$ cat src/rtl/pipelined_control_unit.sv
// Decode stage and ID/EX control register for the RV32I/RV32E pipeline.
// Handles the fetch handshake, load-use stall bubbles, redirect flush and illegal flagging.
module pipelined_control_unit #(
    parameter int REG_ADDR_W   = 5,
    parameter int LOAD_LATENCY = 1
) (
    input  logic                  clk,
    input  logic                  rst_n,
    input  logic [31:0]           instr_i,
    input  logic                  in_valid_i,
    output logic                  in_ready_o,
    input  logic                  flush_i,
    output logic                  out_valid_o,
    output logic [REG_ADDR_W-1:0] rs1_o,
    output logic [REG_ADDR_W-1:0] rs2_o,
    output logic [REG_ADDR_W-1:0] rd_o,
    output logic                  write_o,
    output logic                  store_o,
    output logic                  load_o,
    output logic                  branch_o,
    output logic [1:0]            alu_a_sel_o,
    output logic                  alu_b_sel_o,
    output logic [1:0]            imm_sel_o,
    output logic [1:0]            next_pc_sel_o,
    output logic [3:0]            alu_op_o,
    output logic [2:0]            funct3_o,
    output logic                  illegal_o
);

    localparam logic [6:0] OP_R      = 7'b0110011;
    localparam logic [6:0] OP_IMM    = 7'b0010011;
    localparam logic [6:0] OP_LOAD   = 7'b0000011;
    localparam logic [6:0] OP_STORE  = 7'b0100011;
    localparam logic [6:0] OP_BRANCH = 7'b1100011;
    localparam logic [6:0] OP_JAL    = 7'b1101111;
    localparam logic [6:0] OP_JALR   = 7'b1100111;
    localparam logic [6:0] OP_LUI    = 7'b0110111;
    localparam logic [6:0] OP_AUIPC  = 7'b0010111;

    localparam logic [3:0] ALU_ADD    = 4'd0;
    localparam logic [3:0] ALU_SUB    = 4'd1;
    localparam logic [3:0] ALU_SLL    = 4'd2;
    localparam logic [3:0] ALU_SLT    = 4'd3;
    localparam logic [3:0] ALU_SLTU   = 4'd4;
    localparam logic [3:0] ALU_XOR    = 4'd5;
    localparam logic [3:0] ALU_SRL    = 4'd6;
    localparam logic [3:0] ALU_SRA    = 4'd7;
    localparam logic [3:0] ALU_OR     = 4'd8;
    localparam logic [3:0] ALU_AND    = 4'd9;
    localparam logic [3:0] ALU_PASS_B = 4'd15;

    // Counter holds the stalled edges still owed after the one that detected the hazard.
    localparam logic [1:0] STALL_INIT = 2'(LOAD_LATENCY - 1);

    typedef struct packed {
        logic [REG_ADDR_W-1:0] rs1;
        logic [REG_ADDR_W-1:0] rs2;
        logic [REG_ADDR_W-1:0] rd;
        logic                  write;
        logic                  store;
        logic                  load;
        logic                  branch;
        logic [1:0]            a_sel;
        logic                  b_sel;
        logic [1:0]            imm_sel;
        logic [1:0]            npc_sel;
        logic [3:0]            alu_op;
        logic [2:0]            funct3;
        logic                  illegal;
    } ctrl_t;

    ctrl_t      dec;
    ctrl_t      bundle_q;
    logic       use_rs1;
    logic       use_rs2;
    logic       use_rd;
    logic       known_op;
    logic       rv32e_bad;
    logic       hazard;
    logic       accept;
    logic [1:0] stall_cnt;
    logic       unused_instr;

    assign unused_instr = ^{instr_i[31], instr_i[29:25]};

    function automatic logic [3:0] alu_from_funct3(input logic [2:0] f3, input logic alt,
                                                   input logic sub_ok);
        logic [3:0] op;
        case (f3)
            3'b000:  op = (alt && sub_ok) ? ALU_SUB : ALU_ADD;
            3'b001:  op = ALU_SLL;
            3'b010:  op = ALU_SLT;
            3'b011:  op = ALU_SLTU;
            3'b100:  op = ALU_XOR;
            3'b101:  op = alt ? ALU_SRA : ALU_SRL;
            3'b110:  op = ALU_OR;
            default: op = ALU_AND;
        endcase
        return op;
    endfunction

    always_comb begin
        dec        = '0;
        use_rs1    = 1'b0;
        use_rs2    = 1'b0;
        use_rd     = 1'b0;
        known_op   = 1'b1;
        dec.rs1    = instr_i[15 +: REG_ADDR_W];
        dec.rs2    = instr_i[20 +: REG_ADDR_W];
        dec.rd     = instr_i[7 +: REG_ADDR_W];
        dec.funct3 = instr_i[14:12];
        case (instr_i[6:0])
            OP_R: begin
                dec.write  = 1'b1;
                dec.alu_op = alu_from_funct3(instr_i[14:12], instr_i[30], 1'b1);
                use_rs1    = 1'b1;
                use_rs2    = 1'b1;
                use_rd     = 1'b1;
            end
            OP_IMM: begin
                dec.write  = 1'b1;
                dec.b_sel  = 1'b1;
                dec.alu_op = alu_from_funct3(instr_i[14:12], instr_i[30], 1'b0);
                use_rs1    = 1'b1;
                use_rd     = 1'b1;
            end
            OP_LOAD: begin
                dec.write = 1'b1;
                dec.load  = 1'b1;
                dec.b_sel = 1'b1;
                use_rs1   = 1'b1;
                use_rd    = 1'b1;
            end
            OP_STORE: begin
                dec.store   = 1'b1;
                dec.b_sel   = 1'b1;
                dec.imm_sel = 2'd1;
                use_rs1     = 1'b1;
                use_rs2     = 1'b1;
            end
            OP_BRANCH: begin
                dec.branch  = 1'b1;
                dec.imm_sel = 2'd3;
                dec.npc_sel = 2'd2;
                dec.alu_op  = ALU_SUB;
                use_rs1     = 1'b1;
                use_rs2     = 1'b1;
            end
            OP_JAL: begin
                dec.write   = 1'b1;
                dec.a_sel   = 2'd1;
                dec.imm_sel = 2'd3;
                dec.npc_sel = 2'd3;
                use_rd      = 1'b1;
            end
            OP_JALR: begin
                dec.write   = 1'b1;
                dec.a_sel   = 2'd1;
                dec.npc_sel = 2'd1;
                use_rs1     = 1'b1;
                use_rd      = 1'b1;
            end
            OP_LUI: begin
                dec.write   = 1'b1;
                dec.b_sel   = 1'b1;
                dec.imm_sel = 2'd2;
                dec.alu_op  = ALU_PASS_B;
                use_rd      = 1'b1;
            end
            OP_AUIPC: begin
                dec.write   = 1'b1;
                dec.a_sel   = 2'd2;
                dec.b_sel   = 1'b1;
                dec.imm_sel = 2'd2;
                use_rd      = 1'b1;
            end
            default: known_op = 1'b0;
        endcase
        // RV32E only has x0..x15: the top bit of any register field the format uses must be clear.
        rv32e_bad = (REG_ADDR_W < 5) &&
                    ((use_rd && instr_i[11]) || (use_rs1 && instr_i[19]) || (use_rs2 && instr_i[24]));
        if (!known_op || rv32e_bad) begin
            dec         = '0;
            dec.illegal = 1'b1;
            use_rs1     = 1'b0;
            use_rs2     = 1'b0;
        end
    end

    assign hazard = in_valid_i && out_valid_o && bundle_q.load && (bundle_q.rd != '0) &&
                    (stall_cnt == '0) &&
                    ((use_rs1 && (dec.rs1 == bundle_q.rd)) || (use_rs2 && (dec.rs2 == bundle_q.rd)));

    assign in_ready_o = rst_n && !hazard && (stall_cnt == '0) && !flush_i;
    assign accept     = in_valid_i && in_ready_o;

    always_ff @(posedge clk or negedge rst_n) begin
        if (!rst_n) begin
            stall_cnt <= '0;
        end else if (flush_i) begin
            stall_cnt <= '0;
        end else if (hazard) begin
            stall_cnt <= STALL_INIT;
        end else if (stall_cnt != '0) begin
            stall_cnt <= stall_cnt - 2'd1;
        end
    end

    always_ff @(posedge clk or negedge rst_n) begin
        if (!rst_n) begin
            bundle_q    <= '0;
            out_valid_o <= 1'b0;
        end else if (accept) begin
            bundle_q    <= dec;
            out_valid_o <= 1'b1;
        end else begin
            bundle_q    <= '0;
            out_valid_o <= 1'b0;
        end
    end

    assign rs1_o         = bundle_q.rs1;
    assign rs2_o         = bundle_q.rs2;
    assign rd_o          = bundle_q.rd;
    assign write_o       = bundle_q.write;
    assign store_o       = bundle_q.store;
    assign load_o        = bundle_q.load;
    assign branch_o      = bundle_q.branch;
    assign alu_a_sel_o   = bundle_q.a_sel;
    assign alu_b_sel_o   = bundle_q.b_sel;
    assign imm_sel_o     = bundle_q.imm_sel;
    assign next_pc_sel_o = bundle_q.npc_sel;
    assign alu_op_o      = bundle_q.alu_op;
    assign funct3_o      = bundle_q.funct3;
    assign illegal_o     = bundle_q.illegal;

endmodule
$ cat config.mk
export PLATFORM = asap7
export DESIGN_NAME = pipelined_control_unit
export DESIGN_NICKNAME = d
export VERILOG_FILES = /design/src/rtl/pipelined_control_unit.sv
export SDC_FILE = /design/constraint.sdc
export NUM_CORES = 1
export LEC_CHECK = 0
export ABC_AREA = 1
export BUFFER_PORTS_ARGS = -buffer_cell BUFx4_ASAP7_75t_R
export CORE_MARGIN = 3
export CORE_UTILIZATION = 55
export CORNER = BC
export DETAILED_ROUTE_END_ITERATION = 7
export GPL_TIMING_DRIVEN = 0
export HOLD_SLACK_MARGIN = 15.0
export PLACE_DENSITY = 0.92
export REMOVE_ABC_BUFFERS = 1
export SLEW_MARGIN = 25
export SYNTH_ARGS = -nofsm -noshare
export SYNTH_HDL_FRONTEND = slang
export SYNTH_SLANG_ARGS = --single-unit
$ cat constraint.sdc
# times in ps, capacitances in fF
create_clock -name clk -period 620 [get_ports clk]
set_input_delay 62 -clock clk [delete_from_list [all_inputs] [get_ports clk]]
set_output_delay 62 -clock clk [all_outputs]
set_load 1 [all_outputs]
==> results.ini, run 1 <==
[sta]
worst_pin_slew_ps=83.8
slew_headroom=0.738
fin_tns_setup_ps=0
post-route-period-util=0.690
fin_crit_ps=428
max_freq_mhz=2340
finalMaxSlewViolations=0
rsz0062_at_grt=no
final_hold_viol_count=0
setup_violations=0
skew_ps=3.36

[logic_synthesis]
netlist_instances=237
ys.flop_type=DFFASRHQNx1
netlist_top_cells_count=INVx1, DFFASRHQNx1, NOR3x1
yosysTopAreaCell=DFFASRHQNx1
ys_ff_latch=36
yosys.area.top_type_share=0.387
synth_cell_type_count=30
avgSynthCellArea_um2=0.149
yosysWarnings=1
yosysMostFrequentCell=INVx1
netlist_area_um2=35.3
synth_area_leaders=DFFASRHQNx1, NOR3x1, INVx1
yosysSeqAreaShare=0.387
postSynth.asyncResetShare=1.00

[drt]
drc_errors=0
via_per_inst=5.53
via_count=2188
wl_um=722
postRouteAntennaNets=0
first_iter_violations=51
avgRoutedWirePerCell_um=1.82
wl_m2_um=217
m3_length_um=345
drt_first_pass_iters=3
m4_wirelength_um=98

[clock_tree]
cts-root-buf=BUFx2
tritoncts=done
clock_sinks=36
cts_hold_buf=0
postCtsSetupBuffers=0
cts.repair.resized=0
clkTransAtPathRegs_ps=26
cts_buffer_depth=2
numCtsBuffers=5
clkLatencyLatePin_ps=39
htreeDepth=2

[die]
num_rows=28
coreArea_um2=60.0
io_pins=72
die_w_um=14.0
die_h_um=14.0
start_util=0.588
die_area_um2=196

[critical_path]
startpoint_type=primary input
crit_end=in_ready_o
crit_type=in2out
r2r_start=rd_o[4]
rr_worst_depth=9
arrival_ps=366
critPathLaunch=instr_i[2]
rrSetupSlack_ps=354
crit_fanout=12
required_ps=558
end_kind=primary output
rr_endpoint=alu_op_o[2]

[grt]
grt_max_degree=38
grt_util_all_layers=0.0453
grt_pass1_wl_mm=1.12
grt_overflow=0
grt_pass1_vias=2169

[place]
gp_congestion=0.511
dp_cells=386
post-dp-hpwl_um=621
portBuffers=65

[power]
leakage_uw=0.0229
p_per_area_nw_per_um2=3030
ir_drop_mv=1.61

[finish]
final_cells=396
fill_cells=277
syn2layout_area_growth_pct=29.7
final-seq-area_um2=13.6
drive_above_1_share=0.353
insertedDiodeCount=0
multi_input_area_um2=17.6
utilization=0.763
final_nets=375

[flow_run]
cap_violations=0

[status]
outcome=finished clean

[min_path]
hp-class=in2async

==> logic make-up after synthesis <==
family	after synthesis	share of synthesized area
AO/OA/AOI/OAI	25	0.0793
XOR/XNOR	6	0.0273
buffers and inverters	68	0.112
flip-flops	36	0.387
other	1	0.00124
AND/OR/NAND/NOR	101	0.393
==> power breakdown <==
group          internal (µW)  switching, µW  leakage, µW
clock network           23.8           31.5     0.000560
registers               47.9          0.213      0.00359
logic                   14.2           21.4       0.0188
total                   85.8           53.1       0.0229
==> how the worst min path moves through the flow <==
stage                  from              to  depth (start not counted)
6_report              rst_n     funct3_o[2]                          1
5_1_grt               rst_n     funct3_o[2]                          1
4_1_cts               rst_n     funct3_o[0]                          1
3_5_place_dp   stall_cnt[0]    stall_cnt[0]                          1
3_3_place_gp   stall_cnt[0]    stall_cnt[0]                          1
2_1_floorplan         rst_n  alu_a_sel_o[1]                          0
==> layout by cell type, fill, tap and decap left out, types with 2 or more instances in the layout <==
| master | n |
|---|---|
| BUFx4 | 65 |
| INVx1 | 54 |
| DFFASRHQNx1 | 36 |
| TIEHIx1 | 36 |
| NOR3x1 | 29 |
| NAND2x1 | 24 |
| NOR2x1 | 11 |
| OAI21x1 | 10 |
| NOR3x2 | 8 |
| AND2x2 | 6 |
| XOR2x2 | 6 |
| INVx2 | 5 |
| AOI21x1 | 5 |
| BUFx2 | 5 |
| NOR2x2 | 4 |
| AND4x1 | 4 |
| NAND2x2 | 3 |
| NAND3x2 | 3 |
| AO21x1 | 3 |
| OA211x2 | 3 |
| OA21x2 | 3 |
| BUFx16f | 3 |
| NAND3x1 | 2 |
| AND3x1 | 2 |
| OR2x2 | 2 |
==> layer usage <==
layer	global-route usage	share of wire	vias up
M1	-	-	891
M2	0.0767	0.30	1139
M3	0.0904	0.48	116
M4	0.0300	0.14	42
M5	0.0258	0.084	0
M6	0	0	0
M7	0	0	-
==> flip-flops by register name, indices dropped and copies added, names as in the netlist, 2 cells and up <==
register and count:
rd_o 5, next_pc_sel_o 2, alu_op_o 4, rs2_o 5
funct3_o 3, imm_sel_o 2, stall_cnt 2, rs1_o 5
==> stage by stage <==
| stage | cell area (µm²) | hold WS, ps | setup WS [ps] | total power (µW) |
|---|---|---|---|---|
| after floorplan | 35.5 | 45.1 | 154 | 69.5 |
| after global placement | 43.8 | 47.3 | 83.6 | 81.7 |
| after detailed placement | 44.4 | 48.8 | 124 | 83.7 |
| after CTS | 45.1 | 30.4 | 124 | 138 |
| after global routing | 45.8 | 27.9 | 179 | 144 |
| final | 45.8 | 25.3 | 192 | 139 |
==> layout make-up <==
cell class	count	area share
Timing Repair Buffer	69	0.172
Inverter	59	0.0580
Multi-Input combinational cell	132	0.385
Sequential cell	36	0.298
Tap cell	56	0.0357
Tie cell	36	0.0344
Clock buffer	6	0.0131
Clock inverter	2	0.00350
==> critical path, stage by stage <==
cell and delay (ps):
BUFx4 18, INVx1 8, NAND2x1 11, NOR2x2 15, AND2x2 35, INVx1 32
NAND2x2 39, NAND2x1 19, AOI21x1 13, NAND2x1 10, NOR3x1 12, OAI21x1 16
NAND3x2 40, INVx2 8, BUFx4 20
Power figures use the tool's default switching activity.
==> run 2, diff against run 1 <==
--- a/config.mk
+++ b/config.mk
@@ -5,15 +5,15 @@
 export SDC_FILE = /design/constraint.sdc
 export NUM_CORES = 1
 export LEC_CHECK = 0
-export ABC_AREA = 1
+export ABC_AREA = 0
 export BUFFER_PORTS_ARGS = -buffer_cell BUFx4_ASAP7_75t_R
 export CORE_MARGIN = 3
-export CORE_UTILIZATION = 55
+export CORE_UTILIZATION = 52
 export CORNER = BC
 export DETAILED_ROUTE_END_ITERATION = 7
 export GPL_TIMING_DRIVEN = 0
 export HOLD_SLACK_MARGIN = 15.0
-export PLACE_DENSITY = 0.92
+export PLACE_DENSITY = 0.91
 export REMOVE_ABC_BUFFERS = 1
 export SLEW_MARGIN = 25
 export SYNTH_ARGS = -nofsm -noshare
==> constraint.sdc (replaced) <==
# times in ps, capacitances in fF
create_clock -name clk -period 410 [get_ports clk]
set_input_delay 41 -clock clk [delete_from_list [all_inputs] [get_ports clk]]
set_output_delay 41 -clock clk [all_outputs]
set_load 1 [all_outputs]
==> run 2 against run 1 <==
Net effect:
- critical path depth fell by 6
- clock skew shrank 0.48 ps
- final area down 17%
- clock-buffer cell count is 1 higher
- combinational power rose by 7.0%
- sequential power grew 51%
- non-clock buffer count up 7
- flip-flop and latch count did not move
- sequential share of layout area increased by 6.3 points
- wire length down 8.6%
- final cell count is 9.3% lower
- global-route usage decreased by 0.066 points
- largest cell class is now flip-flops and latches
- largest power group unchanged
==> results.ini, run 2 <==
[finish]
utilization=0.739
mostFrequentLayoutCell=BUFx4
final_area_um2=37.8
drive_above_1_share=0.326
layout_common_cells=BUFx4, INVx1, DFFASRHQNx1, TIEHIx1, AND3x1
final_nets=343
syn2layout_area_growth_pct=35.7
insertedDiodeCount=0

[clock_tree]
htreeDepth=2
cts_buffer_depth=2
clkTransAtPathRegs_ps=22
clock_sinks=36
tritoncts=done
postCtsSetupBuffers=0
numCtsBuffers=5
clkLatencyLatePin_ps=37
cts-root-buf=BUFx2

[power]
seq_power_share=0.388
leakage_uw=0.0193
comb_power_share=0.203
ir_drop_mv=1.83
clock_power_share=0.408
switchingPower_uw=61.4
total_power_uw=187
p_int_uw=126
sw_frac_of_total=0.328
p_per_area_nw_per_um2=4950

[min_path]
worstHoldStart=instr_i[21]
whs_path_depth=2
hp-class=in2reg
hold_path_end=rs2_o[1]

[sta]
worst_pin_slew_ps=138
skew_ps=2.89
setup_ws_ps=19.7
finalMaxSlewViolations=0
max_freq_mhz=2560
rsz0062_at_grt=no
post-route-period-util=0.952
timing.hold.ws_ps=17.2
setup_violations=0
fin_crit_ps=390
final_hold_viol_count=0
slew_headroom=0.567

[drt]
first_iter_violations=34
drc_errors=0
via_per_inst=6.14
drt_first_pass_iters=4
avgRoutedWirePerCell_um=1.84
via_count=2206
postRouteAntennaNets=0
wl_um=660

[logic_synthesis]
netlist_area_um2=27.9
yosysTopAreaCell=DFFASRHQNx1
postSynth.asyncResetShare=1.00
ys_ff_latch=36
yosysMostFrequentCell=INVx1
synth_cell_type_count=30
ys.flop_type=DFFASRHQNx1
netlist_top_cells_count=INVx1, DFFASRHQNx1, AND3x1
netlist_instances=201
yosys.area.top_type_share=0.490
avgSynthCellArea_um2=0.139
yosysSeqAreaShare=0.490
yosysWarnings=1
synth_area_leaders=DFFASRHQNx1, AND3x1, INVx1

[flow_run]
cap_violations=0

[critical_path]
arrival_ps=349
rrSetupSlack_ps=163
path_cells=BUFx4, AND2x4, AND5x2, OR4x2, AND3x1, OR5x1, OA33x2, AND3x1, BUFx4
r2r_start=rd_o[0]
cp_slowest_cell=OR4x2
startpoint_type=primary input
rr_endpoint=imm_sel_o[1]
worst-path-buf-inv=2
crit_fanout=37
required_ps=369
end_kind=primary output
rr_worst_depth=6
crit_family=simple AND/OR/NAND/NOR gates
critPathMaxStageDelay_ps=69
crit_type=in2out

[place]
gp_congestion=0.493
portBuffers=65
dpl_worst_slack_ps=-5.43
placed_cell_area_um2=36.3
post-dp-hpwl_um=535

[die]
coreArea_um2=51.2
die_h_um=13.3
num_rows=26
start_util=0.544
die_w_um=13.3
io_pins=72
die_area_um2=177

[grt]
m3_usage=0.0790
grt_pass1_wl_mm=1.01
grt.busiest_layer=M3
grt_use_m4=0.0284
use_m2=0.0738
grt_util_all_layers=0.0447
grt_pass1_vias=2030
grt_overflow=0
grt_max_degree=38

[status]
outcome=finished clean

==> run 2: logic make-up (layout without fill, tap and decap cells) <==
kind of cell           Yosys count  count (layout)  share of synthesized area
AOI/OAI and AO/OA               28              28                      0.117
buffers and inverters           59             130                      0.117
DFF                             36              36                      0.490
other                            1              36                    0.00157
and+or+nand+nor                 77              77                      0.274
==> run 2: metrics by stage <==
stage / cells / setup TNS (ps)
after global routing: 359 / 0
after CTS: 354 / 0
after floorplan: 224 / 0
after detailed placement: 341 / -5.43
after global placement: 341 / -3.25
final: 359 / 0
==> run 2: cell type report <==
class | instances | area (µm²)
fillers | 250 | 13.4
well taps | 52 | 1.52
inverters | 47 | 2.06
flip-flops and latches | 36 | 13.6
tie cells | 36 | 1.57
clock buffers | 7 | 0.671
multi-input cells | 105 | 10.9
repair buffers | 76 | 7.44
==> run 2: power by group through the flow <==
stage | clock network [µW] | logic (µW) | registers, µW
after floorplan | 0 | 16.0 | 75.2
after global placement | 0 | 35.3 | 75.2
after detailed placement | 0 | 35.6 | 75.3
after CTS | 77.6 | 36.7 | 72.8
after global routing | 81.6 | 40.0 | 72.8
final | 76.5 | 38.0 | 72.8
==> run 2: worst max path at each step <==
stage / start / end / slack [ps] / cells past startpoint
global placement: instr_i[5] / in_ready_o / -3 / 9
detailed placement: instr_i[5] / in_ready_o / -5 / 9
floorplan: instr_i[3] / in_ready_o / 60 / 7
finish: instr_i[5] / in_ready_o / 20 / 9
CTS: instr_i[5] / in_ready_o / 28 / 9
global route: instr_i[5] / in_ready_o / 14 / 9
==> run 2: routing by layer <==
metal / vias up / wire length (µm) / share of wire
M1: 866 / - / -
M2: 1121 / 174 / 0.26
M3: 161 / 286 / 0.43
M4: 56 / 99 / 0.15
M5: 2 / 99 / 0.15
M6: 0 / 0 / 0
M7: - / 0 / 0
==> run 2: timing repair <==
action                                 4_1_cts  5_1_grt
endpoints found under the hold margin       39        5
resized for setup                            1        0
hold buffers                                 6        5
setup endpoints to repair                    1        0
==> run 3, diff against run 2 <==
==> constraint.sdc (replaced) <==
# times in ps, capacitances in fF
create_clock -name clk -period 410 [get_ports clk]
set_input_delay 20.5 -clock clk [delete_from_list [all_inputs] [get_ports clk]]
set_output_delay 20.5 -clock clk [all_outputs]
set_load 1 [all_outputs]
==> run 3 against run 2 <==
Net effect:
- wire length up 14%
- sequential power about the same
- final cell count up 9.2%
- combinational power up 20%
- die area unchanged
- via count up 11%
- final area up 6.3%
- clock skew up 1.2 ps
- non-clock buffer count up 33
- fmax down 2.1%
- critical path depth up 1
- total power up 4.7%
- critical path type unchanged
- critical endpoint unchanged
==> results.ini, run 3 (synthesis gave the netlist of run 2 again) <==
[status]
outcome=finished clean

[power]
sw_frac_of_total=0.331
clock_power_share=0.396
seq_power_share=0.371
p_per_area_nw_per_um2=4880
leakage_uw=0.0207
ir_drop_mv=1.89
switchingPower_uw=64.9
p_int_uw=131
comb_power_share=0.233

[sta]
post-route-period-util=0.972
max_freq_mhz=2510
setup_ws_ps=11.4
worst_pin_slew_ps=206
fin_tns_setup_ps=0
skew_ps=4.13
final_hold_viol_count=0
rsz0062_at_grt=no
timing.hold.ws_ps=16.6
slew_headroom=0.357
finalMaxSlewViolations=0
fin_crit_ps=399
setup_violations=0

[finish]
mostFrequentLayoutCell=BUFx4
layout_common_cells=BUFx4, BUFx2, INVx1, DFFASRHQNx1, TIEHIx1
utilization=0.786
final_nets=376
insertedDiodeCount=0
final_cells=392
fill_cells=220
syn2layout_area_growth_pct=44.3
drive_above_1_share=0.388

[grt]
grt_pass1_wl_mm=1.16
grt_max_degree=38
grt_util_all_layers=0.0513
grt_pass1_vias=2264
grt_overflow=0

[clock_tree]
cts.repair.resized=0
htreeDepth=2
clkTransAtPathRegs_ps=25
postCtsSetupBuffers=0
cts-root-buf=BUFx2
cts_hold_buf=43
cts_buffer_depth=2
numCtsBuffers=5
tritoncts=done
clkLatencyLatePin_ps=39
clock_sinks=36

[place]
gp_congestion=0.493
portBuffers=65
dp_cells=341
post-dp-hpwl_um=535
dpl_worst_slack_ps=35.6

[critical_path]
end_kind=primary output
required_ps=390
arrival_ps=378
startpoint_type=primary input
crit_fanout=37
crit_type=in2out

[flow_run]
cap_violations=0

[drt]
drc_errors=0
m3_length_um=371
via_count=2447
drt_first_pass_iters=4
wl_m2_um=187
postRouteAntennaNets=0
via_per_inst=6.24
first_iter_violations=60
m4_wirelength_um=114
wl_um=751
avgRoutedWirePerCell_um=1.92

[die]
die_area_um2=177
num_rows=26
coreArea_um2=51.2
die_w_um=13.3
io_pins=72
die_h_um=13.3
start_util=0.544

[min_path]
hp-class=in2reg

[run 3: cell count changes in the layout (fill, tap and decap cells not counted)]
| cell | before | now |
|---|---|---|
| BUFx2 | 17 | 50 |
| OR4x1 | 3 | 4 |
| OR4x2 | 1 | 0 |
[run 3: area by class of cell]
class	instances	area, µm²	area share
tie cells	36	1.57	0.0392
well taps	52	1.52	0.0377
multi-input cells	105	10.9	0.271
inverters	47	2.06	0.0511
repair buffers	109	9.84	0.245
clock buffers	7	0.671	0.0167
flip-flops and latches	36	13.6	0.339
[run 3: worst paths after layout]
path	depth (start not counted)	from	end	slack, ps
setup / recovery	10	instr_i[5]	in_ready_o	11
hold / removal	4	instr_i[10]	rd_o[3]	17
setup reg to reg	6	rd_o[0]	imm_sel_o[1]	162
hold reg to reg	2	stall_cnt[0]	stall_cnt[1]	52
max in group asynchronous	3	rst_n	alu_b_sel_o	358
min in group asynchronous	3	rst_n	rs2_o[1]	29
[run 3: power groups by stage]
stage / Sequential (µW) / Combinational (µW) / Clock (µW)
3_3_place_gp: 75.2 / 35.3 / 0
2_1_floorplan: 75.2 / 16.0 / 0
3_5_place_dp: 75.3 / 35.6 / 0
6_report: 72.8 / 45.7 / 77.7
4_1_cts: 72.8 / 44.6 / 77.6
5_1_grt: 72.8 / 47.8 / 81.4
[run 3: metrics by stage]
stage          instance area, µm²  total power (µW)
5_1_grt                      40.2               202
6_report                     40.2               196
2_1_floorplan                28.2              91.2
3_5_place_dp                 36.3               111
3_3_place_gp                 36.3               111
4_1_cts                      40.1               195
[run 3: critical path: stages]
cell and delay, ps:
BUFx2 11, BUFx4 23, AND2x4 17, AND5x2 24, OR4x1 98, AND3x1 34
OR5x1 32, OA33x2 55, AND3x1 25, BUFx4 18
[run 3: metal layers]
metal	vias up	global-route usage
M7	-	0
M6	0	0
M5	2	0.0342
M4	47	0.0288
M3	202	0.106
M2	1264	0.0826
M1	932	-
